===== src/rtl/hazard_ctrl_pkg.sv =====
// Shared types and helpers for the hazard_ctrl pipeline sequencing controller.
package hazard_ctrl_pkg;

    typedef enum logic {
        RUN    = 1'b0,
        M_WAIT = 1'b1
    } state_e;

    localparam int unsigned M_TIMEOUT_DEFAULT = 64;
    localparam int unsigned TCNT_W_DEFAULT    = 7;

    // x0 is hard-wired to zero, so a load targeting it never creates a dependency.
    function automatic logic load_use_match(
        input logic [4:0] rs1_addr,
        input logic [4:0] rs2_addr,
        input logic       uses_rs1,
        input logic       uses_rs2,
        input logic [4:0] rd_addr
    );
        return (rd_addr != 5'd0) &&
               ((uses_rs1 && (rs1_addr == rd_addr)) ||
                (uses_rs2 && (rs2_addr == rd_addr)));
    endfunction

endpackage


===== src/rtl/hazard_ctrl_m_wait_timer.sv =====
// Wait counter for outstanding M-extension ops; tc flags the last permitted wait cycle.
module m_wait_timer
    import hazard_ctrl_pkg::*;
#(
    parameter int unsigned M_TIMEOUT = M_TIMEOUT_DEFAULT,
    parameter int unsigned TCNT_W    = TCNT_W_DEFAULT
) (
    input  logic clk_i,
    input  logic rst_i,
    input  logic clr,
    input  logic en,
    output logic tc
);

    logic [TCNT_W-1:0] cnt_q;

    always_ff @(posedge clk_i) begin
        if (rst_i) begin
            cnt_q <= '0;
        end else if (clr) begin
            cnt_q <= '0;
        end else if (en) begin
            cnt_q <= cnt_q + 1'b1;
        end
    end

    assign tc = (cnt_q == TCNT_W'(M_TIMEOUT - 1));

endmodule


===== src/rtl/hazard_ctrl.sv =====
// Stall/flush sequencing for PC, IF/ID and ID/EX, including M-unit launch and wait.
// Optional performance counters are built when HAZARD_CTRL_PERF_CNT_EN is defined.
module hazard_ctrl
    import hazard_ctrl_pkg::*;
#(
    parameter int unsigned M_TIMEOUT = M_TIMEOUT_DEFAULT,
    parameter int unsigned TCNT_W    = TCNT_W_DEFAULT
) (
    input  logic        clk_i,
    input  logic        rst_i,
    input  logic [4:0]  id_rs1_addr_i,
    input  logic [4:0]  id_rs2_addr_i,
    input  logic        id_uses_rs1_i,
    input  logic        id_uses_rs2_i,
    input  logic        ex_valid_i,
    input  logic        ex_memread_i,
    input  logic [4:0]  ex_rd_addr_i,
    input  logic        ex_m_instr_i,
    input  logic        ex_redirect_i,
    input  logic        m_done_i,
    output logic        m_start_o,
    output logic        m_busy_o,
    output logic        m_timeout_o,
    output logic        pc_stall_o,
    output logic        if_id_stall_o,
    output logic        if_id_flush_o,
    output logic        id_ex_stall_o,
    output logic        id_ex_flush_o,
    output logic [31:0] stall_cycles_o,
    output logic [31:0] flush_events_o
);

    state_e state_q, state_d;
    logic   redirect, m_launch, load_use;
    logic   timer_clr, timer_en, timer_tc;

    assign redirect = ex_redirect_i && ex_valid_i;
    assign m_launch = ex_valid_i && ex_m_instr_i;
    assign load_use = ex_valid_i && ex_memread_i &&
                      load_use_match(id_rs1_addr_i, id_rs2_addr_i,
                                     id_uses_rs1_i, id_uses_rs2_i, ex_rd_addr_i);

    m_wait_timer #(
        .M_TIMEOUT (M_TIMEOUT),
        .TCNT_W    (TCNT_W)
    ) u_m_wait_timer (
        .clk_i (clk_i),
        .rst_i (rst_i),
        .clr   (timer_clr),
        .en    (timer_en),
        .tc    (timer_tc)
    );

    always_ff @(posedge clk_i) begin
        if (rst_i) begin
            state_q <= RUN;
        end else begin
            state_q <= state_d;
        end
    end

    always_comb begin
        state_d = state_q;
        case (state_q)
            RUN:     if (!redirect && m_launch) state_d = M_WAIT;
            M_WAIT:  if (m_done_i || timer_tc) state_d = RUN;
            default: state_d = RUN;
        endcase
    end

    always_comb begin
        m_start_o     = 1'b0;
        m_busy_o      = 1'b0;
        m_timeout_o   = 1'b0;
        pc_stall_o    = 1'b0;
        if_id_stall_o = 1'b0;
        if_id_flush_o = 1'b0;
        id_ex_stall_o = 1'b0;
        id_ex_flush_o = 1'b0;
        timer_clr     = 1'b0;
        timer_en      = 1'b0;
        if (!rst_i) begin
            case (state_q)
                RUN: begin
                    if (redirect) begin
                        if_id_flush_o = 1'b1;
                        id_ex_flush_o = 1'b1;
                    end else if (m_launch) begin
                        m_start_o     = 1'b1;
                        pc_stall_o    = 1'b1;
                        if_id_stall_o = 1'b1;
                        id_ex_stall_o = 1'b1;
                        timer_clr     = 1'b1;
                    end else if (load_use) begin
                        pc_stall_o    = 1'b1;
                        if_id_stall_o = 1'b1;
                        id_ex_flush_o = 1'b1;
                    end
                end
                M_WAIT: begin
                    m_busy_o = 1'b1;
                    timer_en = 1'b1;
                    // Done wins over timeout so a result landing on the last cycle is kept.
                    if (m_done_i) begin
                        m_timeout_o = 1'b0;
                    end else if (timer_tc) begin
                        m_timeout_o = 1'b1;
                    end else begin
                        pc_stall_o    = 1'b1;
                        if_id_stall_o = 1'b1;
                        id_ex_stall_o = 1'b1;
                    end
                end
                default: begin
                    m_busy_o = 1'b0;
                end
            endcase
        end
    end

    redirect_in_m_wait: assert property (@(posedge clk_i) disable iff (rst_i)
        !(state_q == M_WAIT && ex_redirect_i && ex_valid_i));

`ifdef HAZARD_CTRL_PERF_CNT_EN
    logic [31:0] stall_cnt_q, flush_cnt_q;

    always_ff @(posedge clk_i) begin
        if (rst_i) begin
            stall_cnt_q <= '0;
            flush_cnt_q <= '0;
        end else begin
            if (pc_stall_o)    stall_cnt_q <= stall_cnt_q + 32'd1;
            if (id_ex_flush_o) flush_cnt_q <= flush_cnt_q + 32'd1;
        end
    end

    assign stall_cycles_o = stall_cnt_q;
    assign flush_events_o = flush_cnt_q;
`else
    assign stall_cycles_o = '0;
    assign flush_events_o = '0;
`endif

endmodule

===== config.mk =====
export PLATFORM = asap7
export DESIGN_NAME = hazard_ctrl
export DESIGN_NICKNAME = d
export VERILOG_FILES = /design/src/rtl/hazard_ctrl_pkg.sv /design/src/rtl/hazard_ctrl_m_wait_timer.sv /design/src/rtl/hazard_ctrl.sv
export SDC_FILE = /design/constraint.sdc
export NUM_CORES = 1
export LEC_CHECK = 0
export ABC_AREA = 1
export CORE_MARGIN = 1.5
export CORE_UTILIZATION = 35
export CORNER = BC
export CTS_CLUSTER_DIAMETER = 50
export DETAILED_ROUTE_END_ITERATION = 10
export DONT_BUFFER_PORTS = 1
export PLACE_DENSITY = 0.63
export RECOVER_POWER = 100
export SLEW_MARGIN = 20
export SYNTH_ARGS = -nofsm -noshare
export SYNTH_HDL_FRONTEND = slang
export SYNTH_HIERARCHICAL = 1
export SYNTH_MINIMUM_KEEP_SIZE = 0
export SYNTH_SLANG_ARGS = --single-unit

===== constraint.sdc =====
# times in ps, capacitances in fF
create_clock -name clk_i -period 210 [get_ports clk_i]
set_input_delay 42 -clock clk_i [delete_from_list [all_inputs] [get_ports clk_i]]
set_output_delay 42 -clock clk_i [all_outputs]
set_load 1 [all_outputs]

Yosys cells after proc, flatten, opt, wreduce, memory -nomap -nowiden
Index checks and enable logic that the tools add are counted.
- register bits: 8
- input port bits: 24
- output and inout port bits: 72
- logic and storage cells: 49
- add/sub/neg operators: 1
- eq/ne operators: 3
- mux-type cells: 29
- bitwise logic cells: 1
- reductions and logical operators: 13
- operators with widths (operator ; count):
    two-way mux 1 bit ; 26
    equality test 5 bit ; 2
    logical AND 1 bit ; 8
    adder 7 x 1 -> 7 bit (second input constant) ; 1
    equality test 7 x 6 -> 1 bit (second input constant) ; 1
    one-hot mux 1 bit (2 select lines) ; 3
    nonzero test 5 bit ; 1
    logical OR 1 bit ; 2
    OR reduction 2 bit ; 1
    logical NOT 1 bit ; 1
    inverter 1 bit ; 1

Depth between registers and ports, before layout
Gate-level depths: netlist (run 1).
- depth in word-level cells: 10
- depth in mapped cells: 7
- gate-level depth less buffers: 6

Cells and area by module
Netlist (run 1), hierarchy kept.
- modules (own cells, without submodules) (module ; instances ; cells each ; area an instance (µm²) ; seq. area each (µm²)):
    hazard_ctrl ; 1 ; 108 ; 10.089 ; 0.292
    m_wait_timer ; 1 ; 38 ; 5.701 ; 2.041

Worst setup path before layout (run 1)
No wires, ideal clock.
- path kind: register to output
- start point: reg u_m_wait_timer.cnt_q[2]
- end point: out pc_stall_o
- arrival: 154.3 ps
- data required time: 168.0 ps
- slack: 13.7 ps
- cell stages (with the launch flop): 8
- path buffers: 1
- cell sequence: DFFHQNx1 > NOR2x2 > AND4x2 > INVx1 > AND3x1 > NOR2x2 > OAI21x1 > BUFx2
- longest elaborated chain between the ends: 5
- ends and longest elaborated chain (what ; RTL line ; source):
    start: declaration ; hazard_ctrl_m_wait_timer.sv:15 ; logic [TCNT_W-1:0] cnt_q;
    start signal: assignment ; hazard_ctrl_m_wait_timer.sv:23 ; cnt_q <= cnt_q + 1'b1;
    equality test 7 x 6 -> 1 bit ; hazard_ctrl_m_wait_timer.sv:27 ; assign tc = (cnt_q == TCNT_W'(M_TIMEOUT - 1));
    named net timer_tc ; hazard_ctrl.sv:35 ; logic timer_clr, timer_en, timer_tc;
    two-way mux 1 bit (2 in series) ; n/a ;
    one-hot mux 1 bit (2 select lines) ; n/a ;
    two-way mux 1 bit ; n/a ;
    end: declaration ; hazard_ctrl.sv:24 ; output logic pc_stall_o,
The timed path passes the listed nets, and every way through them passes these cells.

Worst setup path in the final report (run 1)
- start point: reg u_m_wait_timer.cnt_q[0]
- end point: out if_id_stall_o
- longest elaborated chain between the ends: 5
- ends and longest elaborated chain (what ; RTL line ; source):
    equality test 7 x 6 -> 1 bit ; hazard_ctrl_m_wait_timer.sv:27 ;
    named net timer_tc ; hazard_ctrl.sv:35 ;
    two-way mux 1 bit ; hazard_ctrl.sv:106 ; end else if (timer_tc) begin
    two-way mux 1 bit ; hazard_ctrl.sv:104 ; if (m_done_i) begin
    one-hot mux 1 bit (2 select lines) ; hazard_ctrl.sv:83 ; case (state_q)
    two-way mux 1 bit ; hazard_ctrl.sv:82 ; if (!rst_i) begin
    end: declaration ; hazard_ctrl.sv:25 ; output logic if_id_stall_o,
The timed path passes the listed nets, and every way through them passes these cells.

==> flow_summary.toml, run 1 <==
[run_status]
status = "finished, final reports clean"

[sta]
setup_viol = 0
rsz0062_at_grt = "true"
finalCritPeriodShare_pct = 97.6
finalHoldViolCount = 0
skew_ps = 1.31
period_needed_ps = 205
setup_ws_ps = 5.04
worstMarginPinSlew_ps = 40.9
maxSlewHeadroom_pct = 87.2
max_freq_ghz = 4.88
slew_viol_final = 0

[power]
power.density_cell_area_mw_per_mm2 = 8520
ir_worst_vdd_uv = 1180
p_clk_share_pct = 28.6
combPwrFrac_pct = 28.4
p_seq_share_pct = 42.9
power_switching_uw = 45.7
p_leak_nw = 8.30
sw_frac_of_total_pct = 33.2
p_int_uw = 92.1
p_total_uw = 138

[die]
die_h_um = 9.72
die_x_um = 9.72
rows = 24
io_pins = 96
core_area_um2 = 43.4
initial_core_util_pct = 36.4
die_area_um2 = 94.4

[drt]
vias = 896
wl_per_cell_um = 1.58
antenna_left = 0
wirelength_um = 321
drc = 0
vias_per_cell = 4.41
drt_iter0_drc = 8
firstDrtPassIters = 3

[worst_setup_path]
path_cells = "NOR2x2, AND4x2, INVx1, AND3x1, NOR2x2, OAI21x1"
crit_family = "simple AND/OR/NAND/NOR gates"
slowest_delay_ps = 46
critPathKind = "reg -> out"
path_max_fanout = 3
crit_top_cell = "NOR2x2"
rr_worst_depth = 5
required_ps = 168
start_kind = "register"
rrSetupSlack_ps = 58
worstSetupEndpointType = "output port"
r2r-start = "state_q"
crit_path_top_delay_cell = "DFFHQNx2"
critPathBufInv = 1
crit_arrival_ps = 163
r2r-end = "u_m_wait_timer/cnt_q[2]"

[yosys]
synth-simple-area-share_pct = 31.4
synth_compound_area_share_pct = 9.42
synthFlopType = "DFFHQNx1"
synth_comb_area_leader = "buffers and inverters"
yosys_warnings = 33
ys_seq_area_share_pct = 14.8
synthTopCellsByArea = "BUFx2 30%, DFFHQNx1 15%, XNOR2x1 11%"
synth_cells = 146
synth_common_cells = "65 x BUFx2, 11 x NAND2x1, 10 x XNOR2x1"
ys_seq_elements = 8
synth-xor-area-share_pct = 11.1
syn_area_per_cell_um2 = 0.108
ys_types = 24
synth_adder_area_share_pct = 0
synthMostInstantiatedCell = "BUFx2"
synth_top_area_share_pct = 30.0
syn_area_um2 = 15.8
async_reset_ff_share_pct = 0
yosysTopAreaCell = "BUFx2"

[clock_network]
ctsHtreeMaxLevel = 1
cts_sinks = 8
clockBufferDepth = 2
cts-root-buf = "BUFx2"
ctsHoldBuffers = 0
clock_latency_ps = 28
cts_tree = "built"
clk_pin_slew_worst_paths_ps = 12
cts_made_buffers = 3

[worst_hold_path]
hold_end = "u_m_wait_timer/cnt_q[5]"
hp-class = "in -> reg"
hp-start = "rst_i"
min_path_cells = 3

[layout]
diodes = 0
num-nets-final = 181
area_growth_syn_to_layout_pct = 2.40
drive_above_1_share_pct = 22.6

[place]
gp_congestion = 0.518
pre_cts_ws_ps = 25.0
portBuffers = 0
place_hpwl_um = 300

[job]
drv_cap = 0

[global_route]
grt_pass1_wl_um = 516
grt_pass1_vias = 988
grt_max_degree = 7
overflow = 0
grt_use_total_pct = 4.22
[worst max-delay path by stage]
stage                                  from             to  slack (ps)  cells past startpoint
floorplan           u_m_wait_timer/cnt_q[2]     pc_stall_o          14                      7
global route        u_m_wait_timer/cnt_q[0]  if_id_stall_o          -2                      6
finish              u_m_wait_timer/cnt_q[0]  if_id_stall_o           5                      6
global placement    u_m_wait_timer/cnt_q[0]  if_id_stall_o          26                      6
CTS                 u_m_wait_timer/cnt_q[5]  if_id_stall_o         0.7                      6
detailed placement  u_m_wait_timer/cnt_q[0]  if_id_stall_o          25                      6
[cells by family after synthesis]
logic type,count (synthesis)
and+or+nand+nor,39
DFF,8
buffers and inverters,75
AOI/OAI and AO/OA,13
xor gates and xnor gates,10
other,1
[power by group through the flow]
stage | registers (mW) | logic [mW] | clock network, mW
finish | 0.0591 | 0.0392 | 0.0395
global route | 0.0591 | 0.0425 | 0.0426
CTS | 0.0591 | 0.0374 | 0.0405
detailed placement | 0.0610 | 0.0368 | 0
global placement | 0.0610 | 0.0367 | 0
floorplan | 0.0609 | 0.0611 | 0
[registers in the layout (all words and copies together), names as in the netlist]
signal and cells:
u_m_wait_timer/cnt_q 7, state_q 1
[stage by stage]
stage                     std cells  hold slack [ps]  instance area (um2)  util (%)  setup TNS (ps)
after global routing            203             28.0                 16.2      37.3           -3.85
final                           203             27.1                 16.2      37.3               0
after detailed placement        193             37.4                 15.3      35.2               0
after floorplan                 209             35.5                 18.5         -               0
after CTS                       199             26.1                 15.8      36.4               0
after global placement          193             37.5                 15.3      35.2               0
[repair_timing]
action,CTS,global route
gates resized for setup,2,1
setup endpoints to repair,3,2
pin swaps,0,2
setup buffers,3,4
[cell type report]
class | instances | area [um2]
Tie cell | 64 | 2.80
Tap cell | 48 | 1.40
Timing Repair Buffer | 8 | 0.700
Multi-Input combinational cell | 62 | 8.19
Clock buffer | 3 | 0.219
Inverter | 10 | 0.481
Sequential cell | 8 | 2.38
Fill cell | 239 | 27.2
[cells in the final DEF (no fill, tap or decap), drive strengths merged]
| cell type | n |
|---|---|
| DFFHQN | 8 |
| OR2 | 1 |
| NOR2 | 10 |
| OA21 | 2 |
| XNOR2 | 10 |
| AND4 | 2 |
| AND3 | 4 |
| TIELO | 64 |
| AND2 | 1 |
| NOR3 | 5 |
| NAND2 | 13 |
| OAI21 | 6 |
| AOI211 | 1 |
| AOI21 | 2 |
| INV | 10 |
| AND5 | 1 |
| NAND3 | 2 |
| BUF | 11 |
| AO21 | 2 |
[metal layers]
| layer | global-route usage (%) | routed length, um | vias up |
|---|---|---|---|
| M1 | - | - | 336 |
| M2 | 6.19 | 88 | 397 |
| M3 | 7.27 | 131 | 104 |
| M4 | 4.23 | 54 | 59 |
| M5 | 3.47 | 47 | 0 |
| M6 | 0 | 0 | 0 |
| M7 | 0 | 0 | - |
[worst register-to-register path: cells and delay by family, from the launching register on]
family / cells / stage delay (ps)
and+or+nand+nor: 2 / 57
DFF: 1 / 52
AOI/OAI and AO/OA: 2 / 22
buffers and inverters: 1 / 17
Note: power is estimated with default switching activity, not from simulation.
==> run 2, diff against run 1 <==
--- a/config.mk
+++ b/config.mk
@@ -6,13 +6,14 @@
 export NUM_CORES = 1
 export LEC_CHECK = 0
 export ABC_AREA = 1
+export BUFFER_PORTS_ARGS = -buffer_cell BUFx2_ASAP7_75t_R
 export CORE_MARGIN = 1.5
 export CORE_UTILIZATION = 35
 export CORNER = BC
 export CTS_CLUSTER_DIAMETER = 50
+export CTS_CLUSTER_SIZE = 8
 export DETAILED_ROUTE_END_ITERATION = 10
-export DONT_BUFFER_PORTS = 1
-export PLACE_DENSITY = 0.63
+export PLACE_DENSITY = 0.83
 export RECOVER_POWER = 100
 export SLEW_MARGIN = 20
 export SYNTH_ARGS = -nofsm -noshare
==> run 2 against run 1 <==
Against the previous run:
- global-route usage is 0.33 points higher
- sequential share of layout area is 2.0 points lower
- the flow now finishes with violations (negative setup slack)
- worst hold slack better by 19 ps
- register-to-register slack better by 3 ps
- non-clock buffer count is 32 higher
- largest power group unchanged
- critical endpoint is now pc_stall_o
- sequential power hardly changed
- via count is 17% higher
- setup slack worse by 5.6 ps
==> flow_summary.toml, run 2 (synthesis gave the netlist of run 1 again) <==
[worst_setup_path]
critPathKind = "reg -> out"
start_kind = "register"
path_max_fanout = 3
required_ps = 168
rrSetupSlack_ps = 61
crit_arrival_ps = 169
worstSetupEndpointType = "output port"

[drt]
routedLengthm2_um = 91
drt_iter0_drc = 0
wl_m3_um = 133
drc = 0
vias_per_cell = 4.47
wirelength_um = 335
wl_per_cell_um = 1.43
dr_wl_m4_um = 63
antenna_left = 0
firstDrtPassIters = 1
vias = 1051

[sta]
fin_tns_setup_ps = -0.962
holdWs_ps = 46.4
period_needed_ps = 211
setup_ws_ps = -0.530
finalCritPeriodShare_pct = 100
rsz0062_at_grt = "true"
slew_viol_final = 0
max_freq_ghz = 4.75
maxSlewHeadroom_pct = 86.7
skew_ps = 1.18
setup_viol = 2
finalHoldViolCount = 0
worstMarginPinSlew_ps = 42.6

[global_route]
grt_max_degree = 7
grt_use_total_pct = 4.55
grt_pass1_wl_um = 547
overflow = 0
grt_pass1_vias = 1110

[place]
gp_congestion = 0.530
place_hpwl_um = 315
portBuffers = 31

[clock_network]
cts_made_buffers = 3
cts_tree = "built"
clock_latency_ps = 28
clk_pin_slew_worst_paths_ps = 11
cts_sinks = 8
cts-root-buf = "BUFx2"
ctsHtreeMaxLevel = 1
clockBufferDepth = 2

[worst_hold_path]
hp-class = "in -> reg"

[layout]
layout_common_cells = "64 x TIELOx1, 32 x BUFx2, 11 x NAND2x1, 11 x BUFx3, 10 x XNOR2x1"
reg.largest.list = "u_m_wait_timer/cnt_q x7, state_q x1"
top_register = "u_m_wait_timer/cnt_q"
final_common_cell = "TIELOx1"
fillers = 234
diodes = 0
multi_input_area_um2 = 8.21
drive_above_1_share_pct = 36.4
num-nets-final = 213
largest_reg_flops = 7
area_growth_syn_to_layout_pct = 17.5
seq_area_um2 = 2.36

[power]
power.density_cell_area_mw_per_mm2 = 8380
p_leak_nw = 9.97
combPwrFrac_pct = 36.8
sw_frac_of_total_pct = 35.2
ir_worst_vdd_uv = 1520
p_seq_share_pct = 38.0
power_switching_uw = 54.7
p_int_uw = 101
p_clk_share_pct = 25.2

[die]
die_x_um = 9.72
initial_core_util_pct = 36.4
die_area_um2 = 94.4
core_area_um2 = 43.4
rows = 24
io_pins = 96
die_h_um = 9.72

[run_status]
violations = "negative setup slack"
status = "finished with violations"

[job]
drv_cap = 0
run 2: area by class of cell:
cell class,count,area share (%)
Timing Repair Buffer,40,16.6
Inverter,10,2.67
Multi-Input combinational cell,62,44.2
Sequential cell,8,12.7
Tap cell,48,7.54
Tie cell,64,15.1
Clock buffer,3,1.18
run 2: what timing repair did:
action	4_1_cts	5_1_grt
endpoints found under the hold margin	0	0
endpoints found under the setup margin	3	3
gates resized for setup	4	2
hold buffers	0	0
pin swaps	3	1
setup buffers	5	0
run 2: critical path, stage by stage, from the launching register on:
cell and delay [ps]:
DFFHQNx2 47, NOR2x2 10, AND4x2 29, INVx2 5, AND3x2 14, NOR2x2 10, OAI21x1 11, BUFx3 15
run 2: final timing paths:
path,end,startpoint,depth (start not counted)
min reg2reg,u_m_wait_timer/cnt_q[5],u_m_wait_timer/cnt_q[5],2
min,u_m_wait_timer/cnt_q[5],rst_i,4
max,pc_stall_o,u_m_wait_timer/cnt_q[1],7
max reg2reg,u_m_wait_timer/cnt_q[2],state_q,5
run 2: metrics by stage:
stage	instance area (um2)	setup WS, ps	utilization (%)	power, mW	std cells
floorplan	18.5	13.7	-	0.122	209
global placement	17.8	22.7	41.1	0.116	227
detailed placement	17.8	21.6	41.1	0.116	227
CTS	18.5	-3.67	42.7	0.155	235
global route	18.6	-6.70	42.8	0.163	235
finish	18.6	-0.530	42.8	0.156	235
run 2: metal layers:
layer | vias to the layer above | track usage (%) | part of all wire (%)
M1 | 401 | - | -
M2 | 472 | 6.71 | 27
M3 | 115 | 7.59 | 40
M4 | 63 | 4.57 | 19
M5 | 0 | 4.03 | 14
M6 | 0 | 0 | 0
M7 | - | 0 | 0
run 2: power by group through the flow:
stage          logic (mW)  registers, mW  clock network, mW
2_1_floorplan      0.0611         0.0609                  0
3_3_place_gp       0.0548         0.0608                  0
3_5_place_dp       0.0552         0.0609                  0
4_1_cts            0.0560         0.0591             0.0396
5_1_grt            0.0616         0.0591             0.0428
6_report           0.0572         0.0591             0.0392
==> run 3, diff against run 2 <==
--- a/config.mk
+++ b/config.mk
@@ -13,7 +13,7 @@
 export CTS_CLUSTER_DIAMETER = 50
 export CTS_CLUSTER_SIZE = 8
 export DETAILED_ROUTE_END_ITERATION = 10
-export PLACE_DENSITY = 0.83
+export PLACE_DENSITY = 0.85
 export RECOVER_POWER = 100
 export SLEW_MARGIN = 20
 export SYNTH_ARGS = -nofsm -noshare
==> constraint.sdc (replaced) <==
# times in ps, capacitances in fF
create_clock -name clk_i -period 190 [get_ports clk_i]
set_input_delay 38 -clock clk_i [delete_from_list [all_inputs] [get_ports clk_i]]
set_output_delay 38 -clock clk_i [all_outputs]
set_load 1 [all_outputs]
==> run 3 against run 2 <==
Against the previous run:
- the flow still finishes with violations (negative setup slack)
- total power grew 16%
- critical endpoint is now if_id_stall_o
- sequential cell count is the same
- clock skew rose by 0.69 ps
- global-route usage decreased by 0.074 points
- critical path type unchanged
- worst hold slack worse by 9.2 ps
- sequential power is 10% higher
==> flow_summary.toml, run 3 (synthesis gave the netlist of run 1 again) <==
[power]
p_seq_share_pct = 36.1
p_clk_share_pct = 28.6
p_int_uw = 118
power.density_cell_area_mw_per_mm2 = 9680
sw_frac_of_total_pct = 34.5
power_switching_uw = 62.2
p_leak_nw = 10.0
combPwrFrac_pct = 35.3
ir_worst_vdd_uv = 1810

[place]
portBuffers = 31
gp_congestion = 0.511
dpl.cell_count = 232
postPlaceCellArea_um2 = 18.3
place_hpwl_um = 319

[global_route]
grt_pass1_wl_um = 540
grt_max_degree = 7
grt_pass1_vias = 1109
grt_use_total_pct = 4.48
overflow = 0

[sta]
skew_ps = 1.88
slew_viol_final = 0
setup_viol = 3
period_needed_ps = 210
fin_tns_setup_ps = -52.4
max_freq_ghz = 4.75
finalCritPeriodShare_pct = 111
rsz0062_at_grt = "true"
worstMarginPinSlew_ps = 48.4
finalHoldViolCount = 0
maxSlewHeadroom_pct = 84.9
setup_ws_ps = -20.4

[layout]
top_register = "u_m_wait_timer/cnt_q"
layout_common_cells = "64 x TIELOx1, 32 x BUFx2, 13 x BUFx3"
fin_area_um2 = 18.6
num-nets-final = 214
diodes = 0
reg.largest.list = "u_m_wait_timer/cnt_q x7, state_q x1"
final_common_cell = "TIELOx1"
drive_above_1_share_pct = 35.4
area_growth_syn_to_layout_pct = 18.1
final_cells = 237
largest_reg_flops = 7

[worst_setup_path]
rrSetupSlack_ps = 37
start_kind = "register"
crit_arrival_ps = 172
required_ps = 152
critPathKind = "reg -> out"
path_max_fanout = 3
worstSetupEndpointType = "output port"

[clock_network]
cts_sinks = 8
clk_pin_slew_worst_paths_ps = 13
cts_tree = "built"
cts-root-buf = "BUFx2"
clock_latency_ps = 29
clockBufferDepth = 2
cts_made_buffers = 3
ctsHoldBuffers = 0
ctsHtreeMaxLevel = 1

[drt]
wirelength_um = 341
wl_m3_um = 142
antenna_left = 0
vias = 1010
drc = 0
drt_iter0_drc = 11
wl_per_cell_um = 1.44
vias_per_cell = 4.26
dr_wl_m4_um = 63
firstDrtPassIters = 2
routedLengthm2_um = 95

[die]
die_x_um = 9.72
io_pins = 96
initial_core_util_pct = 36.4
die_h_um = 9.72
rows = 24
die_area_um2 = 94.4
core_area_um2 = 43.4

[job]
drv_cap = 0

[run_status]
status = "finished with violations"
violations = "negative setup slack"

[worst_hold_path]
hp-class = "reg -> reg"
-- run 3: cell types whose count changed in the layout (fill, tap and decap cells not counted) --
cell,previous run,this run
DFFHQNx1,6,7
AND3x2,1,0
BUFx3,11,13
NAND2x2,2,1
AND3x1,2,3
DFFHQNx2,2,1
NAND2x1,11,12
-- run 3: area by class of cell --
class,instances,area [um2]
tie cells,64,2.80
flip-flops and latches,8,2.35
well taps,48,1.40
multi-input cells,62,8.14
repair buffers,41,3.18
clock buffers,4,0.292
inverters,10,0.496
fillers,254,24.7
-- run 3: routing by layer --
layer / vias to the layer above / part of all wire (%) / global-route usage, %
M1: 400 / - / -
M2: 448 / 28 / 6.41
M3: 107 / 42 / 7.85
M4: 55 / 18 / 5.03
M5: 0 / 11 / 3.12
M6: 0 / 0 / 0
M7: - / 0 / 0
-- run 3: power groups by stage --
stage | registers (mW) | clock network (mW) | logic, mW
after detailed placement | 0.0672 | 0 | 0.0614
final | 0.0652 | 0.0516 | 0.0637
after CTS | 0.0652 | 0.0524 | 0.0619
after floorplan | 0.0674 | 0 | 0.0677
after global placement | 0.0672 | 0 | 0.0610
after global routing | 0.0652 | 0.0543 | 0.0682
-- run 3: path summary, 6_finish.rpt --
kind,endpoint,cells after the start,start
max,if_id_stall_o,7,u_m_wait_timer/cnt_q[2]
min,u_m_wait_timer/cnt_q[5],1,u_m_wait_timer/cnt_q[5]
max reg2reg,u_m_wait_timer/cnt_q[6],5,state_q
min reg2reg,u_m_wait_timer/cnt_q[5],1,u_m_wait_timer/cnt_q[5]
-- run 3: repair_timing --
action,CTS,global route
gates cloned,0,0
resized for setup,3,1
setup endpoints to repair,3,3
endpoints found under the hold margin,0,0
setup buffers,0,1
pin swaps,1,1
-- run 3: critical path, cell delays in order, from the launching register on --
cell	delay (ps)
DFFHQNx2	47
NOR2x2	10
AND4x2	27
INVx2	5
AND3x1	16
NOR2x2	12
OAI21x1	12
BUFx3	15
-- run 3: metrics by stage --
stage	hold slack [ps]	total power, mW	setup WS [ps]	util, %
6_report	37.2	0.181	-20.4	43.0
2_1_floorplan	35.5	0.135	-0.531	-
5_1_grt	38.1	0.188	-27.0	43.0
3_5_place_dp	36.9	0.129	9.70	42.1
3_3_place_gp	36.3	0.128	11.7	42.1
4_1_cts	37.2	0.179	-22.1	42.9
